`config.mk`:
```
export PLATFORM = asap7
export DESIGN_NAME = imsic_msi_arbiter
export DESIGN_NICKNAME = d
export VERILOG_FILES = /design/src/rtl/imsic_msi_arbiter.sv
export SDC_FILE = /design/constraint.sdc
export NUM_CORES = 1
export LEC_CHECK = 0
export BUFFER_PORTS_ARGS = -buffer_cell BUFx2_ASAP7_75t_R
export CORE_MARGIN = 0.5
export CORE_UTILIZATION = 30
export CORNER = TC
export CTS_CLUSTER_SIZE = 14
export DETAILED_ROUTE_END_ITERATION = 16
export SETUP_SLACK_MARGIN = 40.0
export SLEW_MARGIN = 0
export SYNTH_ARGS = -nofsm -noshare
export SYNTH_HDL_FRONTEND = slang
export SYNTH_SLANG_ARGS = --single-unit
export TNS_END_PERCENT = 100
```
`constraint.sdc`:
```
# times in ps, capacitances in fF
create_clock -name i_clk -period 540 [get_ports i_clk]
set_input_delay 108 -clock i_clk [delete_from_list [all_inputs] [get_ports i_clk]]
set_output_delay 108 -clock i_clk [all_outputs]
set_load 1 [all_outputs]
```
`src/rtl/imsic_msi_arbiter.sv`:
```
// imsic_msi_arbiter: round-robin arbiter over MSI requesters feeding a one-entry output stage
// that issues setipnum writes to the targeted interrupt file; invalid requests are dropped and counted.
module imsic_msi_arbiter #(
  parameter int NR_REQ = 4,
  parameter int NR_SRC_LEN = 32,
  parameter int NR_SRC = 64,
  parameter int NR_INTP_FILES = 2,
  localparam int FILE_W = NR_INTP_FILES > 1 ? $clog2(NR_INTP_FILES) : 1,
  localparam int PTR_W = NR_REQ > 1 ? $clog2(NR_REQ) : 1
) (
  input  logic                                        i_clk,
  input  logic                                        i_rst,
  input  logic [NR_REQ-1:0]                           i_req_valid,
  input  logic [NR_REQ-1:0][FILE_W-1:0]               i_req_file,
  input  logic [NR_REQ-1:0][NR_SRC_LEN-1:0]           i_req_id,
  output logic [NR_REQ-1:0]                           o_req_ready,
  input  logic [NR_INTP_FILES-1:0]                    i_file_busy,
  output logic [NR_INTP_FILES-1:0][NR_SRC_LEN-1:0]    o_setipnum,
  output logic [NR_INTP_FILES-1:0]                    o_setipnum_we,
  output logic [15:0]                                 o_drop_cnt,
  output logic                                        o_busy
);
  typedef enum logic {EMPTY, FULL} state_t;
  state_t                state_q, state_d;
  logic [FILE_W-1:0]     file_q, file_d;
  logic [NR_SRC_LEN-1:0] id_q, id_d;
  logic [PTR_W-1:0]      rr_q, rr_d;
  logic [15:0]           drop_q, drop_d;
  logic [PTR_W-1:0]      win, idx;
  logic                  found, drain, can_accept, hs, invalid, load;
  logic [FILE_W-1:0]     w_file;
  logic [NR_SRC_LEN-1:0] w_id;
  // Walk offsets from farthest to nearest so the requester closest to rr_q wins.
  always_comb begin
    win = '0;
    idx = '0;
    found = 1'b0;
    for (int i = NR_REQ - 1; i >= 0; i--) begin
      idx = PTR_W'((int'(rr_q) + i) % NR_REQ);
      if (i_req_valid[idx]) begin
        win = idx;
        found = 1'b1;
      end
    end
  end
  assign drain      = state_q == FULL && !i_file_busy[file_q];
  assign can_accept = state_q == EMPTY || drain;
  assign hs         = found && can_accept && !i_rst;
  assign w_file     = i_req_file[win];
  assign w_id       = i_req_id[win];
  assign invalid    = w_id == '0 || w_id >= NR_SRC_LEN'(NR_SRC) || int'(w_file) >= NR_INTP_FILES;
  assign load       = hs && !invalid;
  assign o_req_ready = hs ? NR_REQ'(1) << win : '0;
  always_comb begin
    state_d = load ? FULL : (drain ? EMPTY : state_q);
    file_d  = load ? w_file : file_q;
    id_d    = load ? w_id : id_q;
    rr_d    = hs ? (win == PTR_W'(NR_REQ - 1) ? '0 : win + 1'b1) : rr_q;
    drop_d  = hs && invalid && drop_q != 16'hFFFF ? drop_q + 16'd1 : drop_q;
  end
  always_ff @(posedge i_clk or posedge i_rst) begin
    if (i_rst) begin
      state_q <= EMPTY;
      file_q  <= '0;
      id_q    <= '0;
      rr_q    <= '0;
      drop_q  <= '0;
    end else begin
      state_q <= state_d;
      file_q  <= file_d;
      id_q    <= id_d;
      rr_q    <= rr_d;
      drop_q  <= drop_d;
    end
  end
  for (genvar g = 0; g < NR_INTP_FILES; g++) begin : g_file
    assign o_setipnum_we[g] = drain && file_q == FILE_W'(g);
    assign o_setipnum[g]    = o_setipnum_we[g] ? id_q : '0;
  end
  assign o_drop_cnt = drop_q;
  assign o_busy     = state_q == FULL;
endmodule

```
==> results by group, run 1 <==
Run status
  • Status: completed

Die
  • Die width: 16.28 um
  • Rows: 56
  • Die Area: 265.2 um2
  • Die H: 16.28 um
  • Initial core utilization: 30.44%
  • Ports: 227
  • Core Region: 230.2 um2

Power
  • Leak: 75.64 nW
  • Worst IR drop on VDD: 1.809 mV
  • Power Density: 5830 nW/um2

Clock network
  • # hold bufs at CTS: 0
  • Worst skew pair latency: 60 ps
  • Clk buf depth: 2
  • Clock root buffer: BUFx4
  • CTS clk-pin slew, worst paths: 30 ps
  • TritonCTS Sinks: 52
  • Deepest level of the CTS H-tree: 2
  • CTS buffer count: 5
  • CTS tree: done

Worst hold path
  • Hold path depth: 1
  • Worst Hold Class: reg2reg

Worst setup path
  • Worst path cell trace: OR5x1, OR5x1, OR3x1, OR4x1, OR3x1, NAND2x1, BUFx4f, OR2x2, OA211x2
  • Crit path max-delay family: simple AND/OR/NAND/NOR gates
  • CP Launch Type: flop
  • Crit path required time: 583 ps
  • Critical path data arrival time: 529 ps
  • Crit Path Class: reg2reg
  • Worst path depth: 9
  • CP Capture Type: flop
  • Slowest stage cell, crit path: DFFASRHQNx1
  • Reg2reg path depth: 9
  • Worst Path Max Fanout: 26
  • WP buf/inv: 1
  • CP peak stage delay: 77 ps

Timing
  • Hold Vio Cnt, Final: 0
  • Worst slew pin tran: 170.4 ps
  • Setup violations, final: 0
  • RSZ-0062 raised after global routing: no
  • Crit path time final: 486.0 ps
  • Final worst slack: approximately 54 ps
  • Setup TNS: 0 ps
  • Worst Skew: roughly 4.1 ps
  • Max-slew headroom: 46.76%
  • Final max-slew violation count: 0
  • Max frequency: approximately 2000 MHz
  • Tcrit/Tclk final: 89.99%

Yosys
  • Yosys reg bits: 52
  • Most common cell in the netlist: NOR2x1
  • Adder-Cell Fraction of Synth Area: 0%
  • Top cells by area, synth: DFFASRHQNx1 28%, OA211x2 16%, NOR2x1 12%
  • Compound-Gate Fraction of Synth Area: 30.27%
  • Synth Cell Area: 70.09 um2
  • Fraction of the mapped netlist area in simple logic gates: 32.62%
  • Syn_area_per_cell: 0.1238 um2
  • Post-synthesis xor/xnor area fraction: 0%
  • Post-synth top cells: 99 x NOR2x1, 94 x OA211x2, 52 x DFFASRHQNx1
  • Main synth FF type: DFFASRHQNx1
  • Seq/Total Area, Yosys: 28.13%
  • Ys async rst share: 100.0%
  • Top-area cell type share of the netlist area: 28.13%
  • Yosys Warn Count: 1
  • Synthesized instance count: 566
  • Largest family of logic cells by synthesized area: simple AND/OR/NAND/NOR gates
  • Area leader, netlist: DFFASRHQNx1
  • Unique masters post-synth: 35

Placement
  • DP Area: just over 90 um2
  • Hpwl dp: 1.582 mm
  • Place WS: about 12 ps
  • Number of port buffers: 226
  • RePlAce Congestion: roughly 0.56

Cells and area
  • Fin util: 39.87%
  • FILL cells: 1252
  • Share of layout cells above drive strength 1: slightly below 50%
  • Diodes inserted: 0
  • P&R area growth vs syn: 30.98%
  • Cell area after layout: 91.80 um2
  • Layout Nets: 966

Global routing
  • Largest net degree at the start of global routing: 54
  • Total grt overflow: 0
  • First-pass GRT wire length: roughly 3.0 mm
  • Total GRT Usage: 8.835%
  • Vias in the first global route: 6068

Route
  • DRC: 0
  • DR WL M4: 235 um
  • M3 WL post-DR: 910 um
  • Drt pass-1 iters: 4
  • Via count: 6683
  • Final antenna-violating net count: 0
  • Detailed-route vias per instance: 7.117
  • DRT Wirelength: 1.992 mm
  • M2 wire length: approximately 780 um
  • DR iter-0 viols: 179
  • Per-cell routed wire length: 2.121 um

Run
  • Max-cap violations: 0
area by class of cell:
cell class | count | area, um2 | share of cell area, %
inverter | 41 | 1.823 | 1.985
tie | 52 | 2.274 | 2.478
timing repair buffer | 256 | 19.77 | 21.54
clock inverter | 2 | 0.1604 | 0.1747
tap | 112 | 3.266 | 3.558
clock buffer | 6 | 0.7144 | 0.7783
multi-input combinational | 418 | 44.08 | 48.01
sequential | 52 | 19.71 | 21.47
metrics by stage:
step	hold slack, ps	total power [W]	std cells
3_3_place_gp	61.47	0.0004695	927
2_1_floorplan	56.50	0.0004038	617
6_report	60.45	0.0005352	939
3_5_place_dp	61.82	0.0004698	927
4_1_cts	60.69	0.0005330	935
5_1_grt	63.72	0.0005594	939
worst paths after layout:
kind	startpoint	slack (ps)	to
max	o_drop_cnt[3]	54	o_drop_cnt[2]
min	o_drop_cnt[15]	60	o_drop_cnt[15]
max reg2reg	o_drop_cnt[3]	54	o_drop_cnt[2]
min reg2reg	o_drop_cnt[15]	60	o_drop_cnt[15]
max in group asynchronous	i_rst	395	rr_q[0]
min in group asynchronous	i_rst	98	o_drop_cnt[7]
cells by family after synthesis:
logic type / count (synthesis)
and+or+nand+nor: 241
AOI/OAI and AO/OA: 177
buffers and inverters: 95
DFF: 52
other: 1
registers in the layout, indices dropped and copies added (netlist names):
signal and cells:
id_q 32, o_drop_cnt 16, rr_q 2, file_q 1, o_busy 1
power breakdown:
part	switching (W)	internal, W	total, W	leakage (nW)
Combinational	0.000163	0.000162	0.000326	64.6
Sequential	0.0000220	0.000123	0.000145	9.98
Clock	0.0000381	0.0000264	0.0000645	1.08
Total	0.000224	0.000312	0.000535	75.6
placed cells by master (no fill, tap or decap), drive strengths merged, types with 3 or more instances in the layout:
| master | count |
|---|---|
| NAND3 | 3 |
| NOR2 | 99 |
| OA21 | 11 |
| AND5 | 5 |
| AOI211 | 6 |
| DFFASRHQN | 52 |
| OA31 | 3 |
| OR2 | 24 |
| INV | 43 |
| AO221 | 4 |
| AND2 | 9 |
| OR5 | 38 |
| NOR3 | 3 |
| AO21 | 22 |
| AO22 | 4 |
| NAND2 | 9 |
| TIEHI | 52 |
| AOI22 | 4 |
| AND3 | 15 |
| OR3 | 30 |
| OA211 | 94 |
| OR4 | 3 |
| OAI21 | 20 |
| BUF | 262 |
| AND4 | 3 |
routing by layer:
metal  track usage [%]  part of all wire (%)
M4               3.607                    12
M3               17.10                    46
M5               1.758                   3.3
M2               20.68                    39
M6                   0                     0
M7                   0                     0
timing repair:
action | in CTS | in global routing
setup buffers | 0 | 4
setup endpoints to repair | 0 | 14
gates resized for setup | 0 | 1
Note: power is estimated with default switching activity, not from simulation.
==> inputs of run 2 (changes only) <==
clock period = 610 ps   (was 540 ps; I/O delays follow)
==> run 2 against run 1 <==
Net effect:
- combinational power shrank 16%
- final cell count shrank 1.4%
- count of clock-buffer cells in the layout is the same
- sequential power shrank 9.7%
- clock power shrank 11%
- non-clock buffer count shrank 13
- power shrank 14%
- via count shrank 1.7%
==> results by group, run 2 (synthesis results as in run 1) <==
Run status
  • Status: completed

Route
  • DR WL M4: 253 um
  • DRT Wirelength: about 2.0 mm
  • Per-cell routed wire length: 2.159 um
  • M3 WL post-DR: 903 um
  • Via count: 6567
  • Detailed-route vias per instance: roughly 7
  • DR iter-0 viols: 179
  • Drt pass-1 iters: 4
  • M2 wire length: about 780 um
  • DRC: 0
  • Final antenna-violating net count: 0

Timing
  • Worst Skew: between 4 and 5 ps
  • Max frequency: 1890 MHz
  • Crit path time final: 529.0 ps
  • Final max-slew violation count: 0
  • Setup TNS: 0 ps
  • Hold Vio Cnt, Final: 0
  • Worst slew pin tran: 161.3 ps
  • Setup violations, final: 0
  • Tcrit/Tclk final: 86.72%
  • RSZ-0062 raised after global routing: no
  • Max-slew headroom: 49.59%

Power
  • Combinational power share: 59.2%
  • Sequential power share: 28.3%
  • Worst IR drop on VDD: 1.760 mV
  • Net Switching: 0.0001966 W
  • Switching part of the total: a little over two fifths
  • Pint: 0.0002653 W
  • Power Density: 5124 nW/um2
  • Leak: 72.84 nW
  • Clock share of power: 12.5%

Clock network
  • CTS clk-pin slew, worst paths: about 30 ps
  • Deepest level of the CTS H-tree: 2
  • Clk buf depth: 2
  • Clock root buffer: BUFx4
  • TritonCTS Sinks: 52
  • Worst skew pair latency: 60 ps
  • Post-CTS Repair Setup Buffers: 0
  • CTS tree: done
  • # hold bufs at CTS: 0
  • CTS buffer count: 5
  • Post-CTS sizing: 0

Worst setup path
  • Worst path cell trace: OAI21x1, AO221x2, OA211x2, OR5x1, AO22x1, OR3x1, OR5x1, OA211x2
  • Reg2reg path depth: 8
  • Crit path from: rr_q[1]
  • Slowest stage cell, crit path: DFFASRHQNx1
  • CP Capture Point: o_drop_cnt[0]
  • Reg-to-Reg Start: rr_q[1]
  • Worst Path Max Fanout: 32
  • CP Capture Type: flop
  • Reg-to-reg slack, setup: ~81 ps
  • CP peak stage delay: 95 ps
  • Crit Path Class: reg2reg
  • CP Launch Type: flop
  • R2R Path End: o_drop_cnt[0]
  • Crit path required time: 666 ps
  • Critical path data arrival time: 585 ps

Global routing
  • Total GRT Usage: 8.883%
  • First-pass GRT wire length: 3.055 mm
  • Total grt overflow: 0
  • Largest net degree at the start of global routing: 53
  • Vias in the first global route: a little under 6000

Cells and area
  • P&R area growth vs syn: 28.65%
  • Share of layout cells above drive strength 1: 48.89%
  • Diodes inserted: 0
  • Most frequent cells in the layout: 226 x BUFx2, 99 x NOR2x1, 94 x OA211x2
  • Final Instance Count excl. Fillers: 926
  • Largest reg by FF count: id_q
  • FILL cells: about 1200
  • Commonest non-fill, non-tap cell in the layout: BUFx2
  • Max reg flops: 32
  • Layout Nets: 953

Die
  • Core Region: approximately 230 um2
  • Rows: 56
  • Die width: 16.28 um
  • Die Area: between 200 and 300 um2
  • Die H: 16.28 um
  • Ports: 227
  • Initial core utilization: 30.44%

Placement
  • Hpwl dp: between 1.5 and 2 mm
  • Number of port buffers: 226
  • Post-placement cell count: 918
  • RePlAce Congestion: 0.5660

Worst hold path
  • Worst Hold Class: reg2reg

Run
  • Max-cap violations: 0
[run 2: changes by cell type in the layout (fill, tap and decap cells not counted)]
cell / change
BUFx4f: -1
BUFx6f: -8
BUFx3: -4
[run 2: cell type report]
| type | instances | area [um2] | area share, % |
|---|---|---|---|
| sequential | 52 | 19.71 | 21.86 |
| tie | 52 | 2.274 | 2.523 |
| clock inverter | 2 | 0.1604 | 0.1779 |
| multi-input combinational | 418 | 44.08 | 48.88 |
| clock buffer | 6 | 0.7144 | 0.7924 |
| tap | 112 | 3.266 | 3.622 |
| inverter | 41 | 1.823 | 2.021 |
| timing repair buffer | 243 | 18.14 | 20.12 |
[run 2: stage by stage]
| stage | hold WS (ps) | util [%] | setup WS, ps | instance area [um2] | power, W |
|---|---|---|---|---|---|
| detailed placement | 62.46 | 38.78 | 43.58 | 89.29 | 0.0004069 |
| floorplan | 56.50 | - | 100.5 | 72.33 | 0.0003574 |
| finish | 61.57 | 39.16 | 81.02 | 90.16 | 0.0004620 |
| global route | 63.18 | 39.16 | 68.65 | 90.16 | 0.0004818 |
| CTS | 61.13 | 39.16 | 91.82 | 90.16 | 0.0004631 |
| global placement | 61.26 | 38.78 | 41.90 | 89.29 | 0.0004063 |
[run 2: critical path: cells and delay by family, from the launching register on]
kind,cells,cell delay [ps]
AOI/OAI and AO/OA,5,225
DFF,1,95
and+or+nand+nor,3,188
[run 2: power by group through the flow]
stage	Sequential [W]	Clock [W]	Combinational [W]
after global routing	0.000132	0.0000619	0.000288
after detailed placement	0.000133	0	0.000274
final	0.000131	0.0000577	0.000274
after CTS	0.000130	0.0000589	0.000274
after global placement	0.000133	0	0.000273
after floorplan	0.000129	0	0.000229
[run 2: how the worst min path moves through the flow]
stage	start	cells past startpoint	endpoint	slack, ps
final	o_drop_cnt[15]	1	o_drop_cnt[15]	62
after global routing	o_drop_cnt[15]	1	o_drop_cnt[15]	63
after CTS	o_drop_cnt[15]	1	o_drop_cnt[15]	61
after detailed placement	o_drop_cnt[15]	1	o_drop_cnt[15]	62
after global placement	o_drop_cnt[15]	1	o_drop_cnt[15]	61
after floorplan	o_drop_cnt[15]	1	o_drop_cnt[15]	57
[run 2: layer usage]
layer  track usage [%]  up-vias  share of wire (%)
M4               4.024       98                 13
M2               20.77     3453                 39
M3               16.90      476                 45
M6                   0        0                  0
M5               1.774        0                3.4
M1                   -     2540                  -
M7                   0        -                  0
==> inputs of run 3 (changes only) <==
CELL_PAD_IN_SITES_DETAIL_PLACEMENT = 1   (was default)
CELL_PAD_IN_SITES_GLOBAL_PLACEMENT = 2   (was default)
CORE_ASPECT_RATIO = 0.5   (was default)
PLACE_DENSITY_LB_ADDON = 0.1   (was default)
==> run 3 against run 2 <==
Net effect:
- register-to-register slack got worse by 3 ps
- count of clock-buffer cells in the layout decreased by 1
- setup slack lost 17 ps
- largest cell class unchanged
- routed wire length rose by 6.7%
- via count increased by 2.7%
- critical path depth increased by 2
==> results by group, run 3 (synthesis results as in run 1) <==
Worst setup path
  • Crit path max-delay family: simple AND/OR/NAND/NOR gates
  • Crit path required time: 655 ps
  • Worst path cell trace: BUFx2, OR2x2, NAND2x1, BUFx3, OA211x2, OR5x1, AO22x1, OR3x1, OR5x1, OA211x2
  • Worst path depth: 10
  • Slowest stage cell, crit path: OR3x1
  • Worst Path Max Fanout: 26
  • CP Launch Type: input port
  • CP Capture Type: flop
  • WP buf/inv: 2
  • Critical path data arrival time: 591 ps
  • Reg2reg path depth: 8
  • Crit Path Class: in2reg
  • CP peak stage delay: 84 ps

Timing
  • Max-slew headroom: between 40 and 50%
  • RSZ-0062 raised after global routing: no
  • Worst Hold Margin: 59.87 ps
  • Final max-slew violation count: 0
  • Crit path time final: around 550 ps
  • Tcrit/Tclk final: 89.43%
  • Worst Skew: around 3.2 ps
  • Worst slew pin tran: 163.1 ps
  • Hold Vio Cnt, Final: 0
  • Max frequency: 1833 MHz
  • Setup violations, final: 0
  • Setup TNS: 0 ps

Power
  • Net Switching: 0.0002038 W
  • Switching part of the total: 42.73%
  • Leak: 73.46 nW
  • Power Density: 5316 nW/um2
  • Clock share of power: 14.7%
  • Combinational power share: between 50 and 60%
  • Worst IR drop on VDD: 1.450 mV
  • Sequential power share: 27.5%
  • Pint: 0.0002732 W

Placement
  • RePlAce Congestion: 0.5657
  • Number of port buffers: 226
  • Post-placement cell count: 885
  • Hpwl dp: 1.663 mm
  • DP Area: 88.33 um2

Cells and area
  • Reg area: 19.71 um2
  • Largest reg by FF count: id_q
  • Layout Nets: 954
  • Share of layout cells above drive strength 1: 48.96%
  • Commonest non-fill, non-tap cell in the layout: BUFx2
  • Multi-input logic area: 44.08 um2
  • Final Instance Count excl. Fillers: 893
  • Cell area after layout: 89.74 um2
  • Diodes inserted: 0
  • Most frequent cells in the layout: 226 x BUFx2, 99 x NOR2x1, 94 x OA211x2
  • Max reg flops: 32
  • P&R area growth vs syn: 28.04%
  • FILL cells: 1534

Route
  • DR iter-0 viols: 126
  • Detailed-route vias per instance: between 7 and 8
  • DRT Wirelength: 2.133 mm
  • Per-cell routed wire length: 2.389 um
  • Final antenna-violating net count: 0
  • M3 WL post-DR: 951 um
  • Drt pass-1 iters: 4
  • M2 wire length: 903 um
  • DR top layer: M5
  • DRC: 0
  • DR WL M4: roughly 180 um
  • Via count: 6743

Die
  • Core Region: around 230 um2
  • Die width: approximately 23 um
  • Rows: 39
  • Initial core utilization: between 30% and 40%
  • Die H: 11.81 um
  • Die Area: 267.0 um2
  • Ports: about 230

Global routing
  • Largest net degree at the start of global routing: between 50 and 60
  • Total grt overflow: 0
  • First-pass GRT wire length: between 3 and 4 mm
  • Total GRT Usage: 9.482%
  • Vias in the first global route: 6485

Clock network
  • Worst skew pair latency: 51 ps
  • Deepest level of the CTS H-tree: 2
  • Post-CTS Repair Setup Buffers: 0
  • # hold bufs at CTS: 0
  • Post-CTS sizing: 0
  • TritonCTS Sinks: 52
  • CTS clk-pin slew, worst paths: 20 ps
  • Clock root buffer: BUFx8
  • CTS buffer count: 5
  • CTS tree: done
  • Clk buf depth: 2

Run status
  • Status: completed

Worst hold path
  • Worst Hold Class: reg2reg
  • Hold path depth: 1

Run
  • Max-cap violations: 0
-- run 3: cell types whose count changed in the layout (fill, tap and decap cells not counted) --
cell,change
BUFx10,-1
BUFx3,+2
BUFx4,-5
BUFx6f,-1
BUFx8,+5
CKINVDCx6p67,+1
INVx3,-1
INVx5,+1
-- run 3: final timing paths --
kind,start,end,slack [ps]
worst max-delay path,i_req_valid[1],o_drop_cnt[10],64
worst min-delay path,o_drop_cnt[15],o_drop_cnt[15],60
worst max register to register,rr_q[1],o_drop_cnt[10],78
worst min register to register,o_drop_cnt[15],o_drop_cnt[15],60
max in group asynchronous,i_rst,rr_q[1],448
min in group asynchronous,i_rst,id_q[12],126
-- run 3: metal layers --
metal | vias to the layer above | global-route usage, %
M5 | 0 | 2.093
M2 | 3659 | 22.55
M1 | 2542 | -
M7 | - | 0
M4 | 139 | 3.262
M3 | 403 | 18.42
M6 | 0 | 0
-- run 3: power by group through the flow --
stage / registers [W] / logic, W / clock network, W
finish: 0.000131 / 0.000276 / 0.0000701
global route: 0.000133 / 0.000291 / 0.0000749
CTS: 0.000131 / 0.000278 / 0.0000721
detailed placement: 0.000133 / 0.000278 / 0
global placement: 0.000133 / 0.000276 / 0
floorplan: 0.000129 / 0.000229 / 0
-- run 3: worst reg2reg max path: stages (launching register included) --
cell	delay, ps
DFFASRHQNx1	91
OAI21x1	23
AO221x2	68
OA211x2	71
OR5x1	46
AO22x1	40
OR3x1	85
OR5x1	66
OA211x2	37
-- run 3: cell type report --
class,count,share of cell area [%]
clock inverters,3,0.6011
tie cells,52,2.535
well taps,78,2.535
flip-flops and latches,52,21.97
clock buffers,5,0.9748
multi-input cells,418,49.11
inverters,41,2.031
repair buffers,244,20.24
-- run 3: stage by stage --
stage | util, % | setup slack, ps | total power, W
after floorplan | - | 100.5 | 0.0003574
after global routing | 39.55 | 57.37 | 0.0004986
after global placement | 38.93 | 24.63 | 0.0004096
after CTS | 39.55 | 75.38 | 0.0004814
after detailed placement | 38.93 | 19.94 | 0.0004114
final | 39.55 | 64.47 | 0.0004771
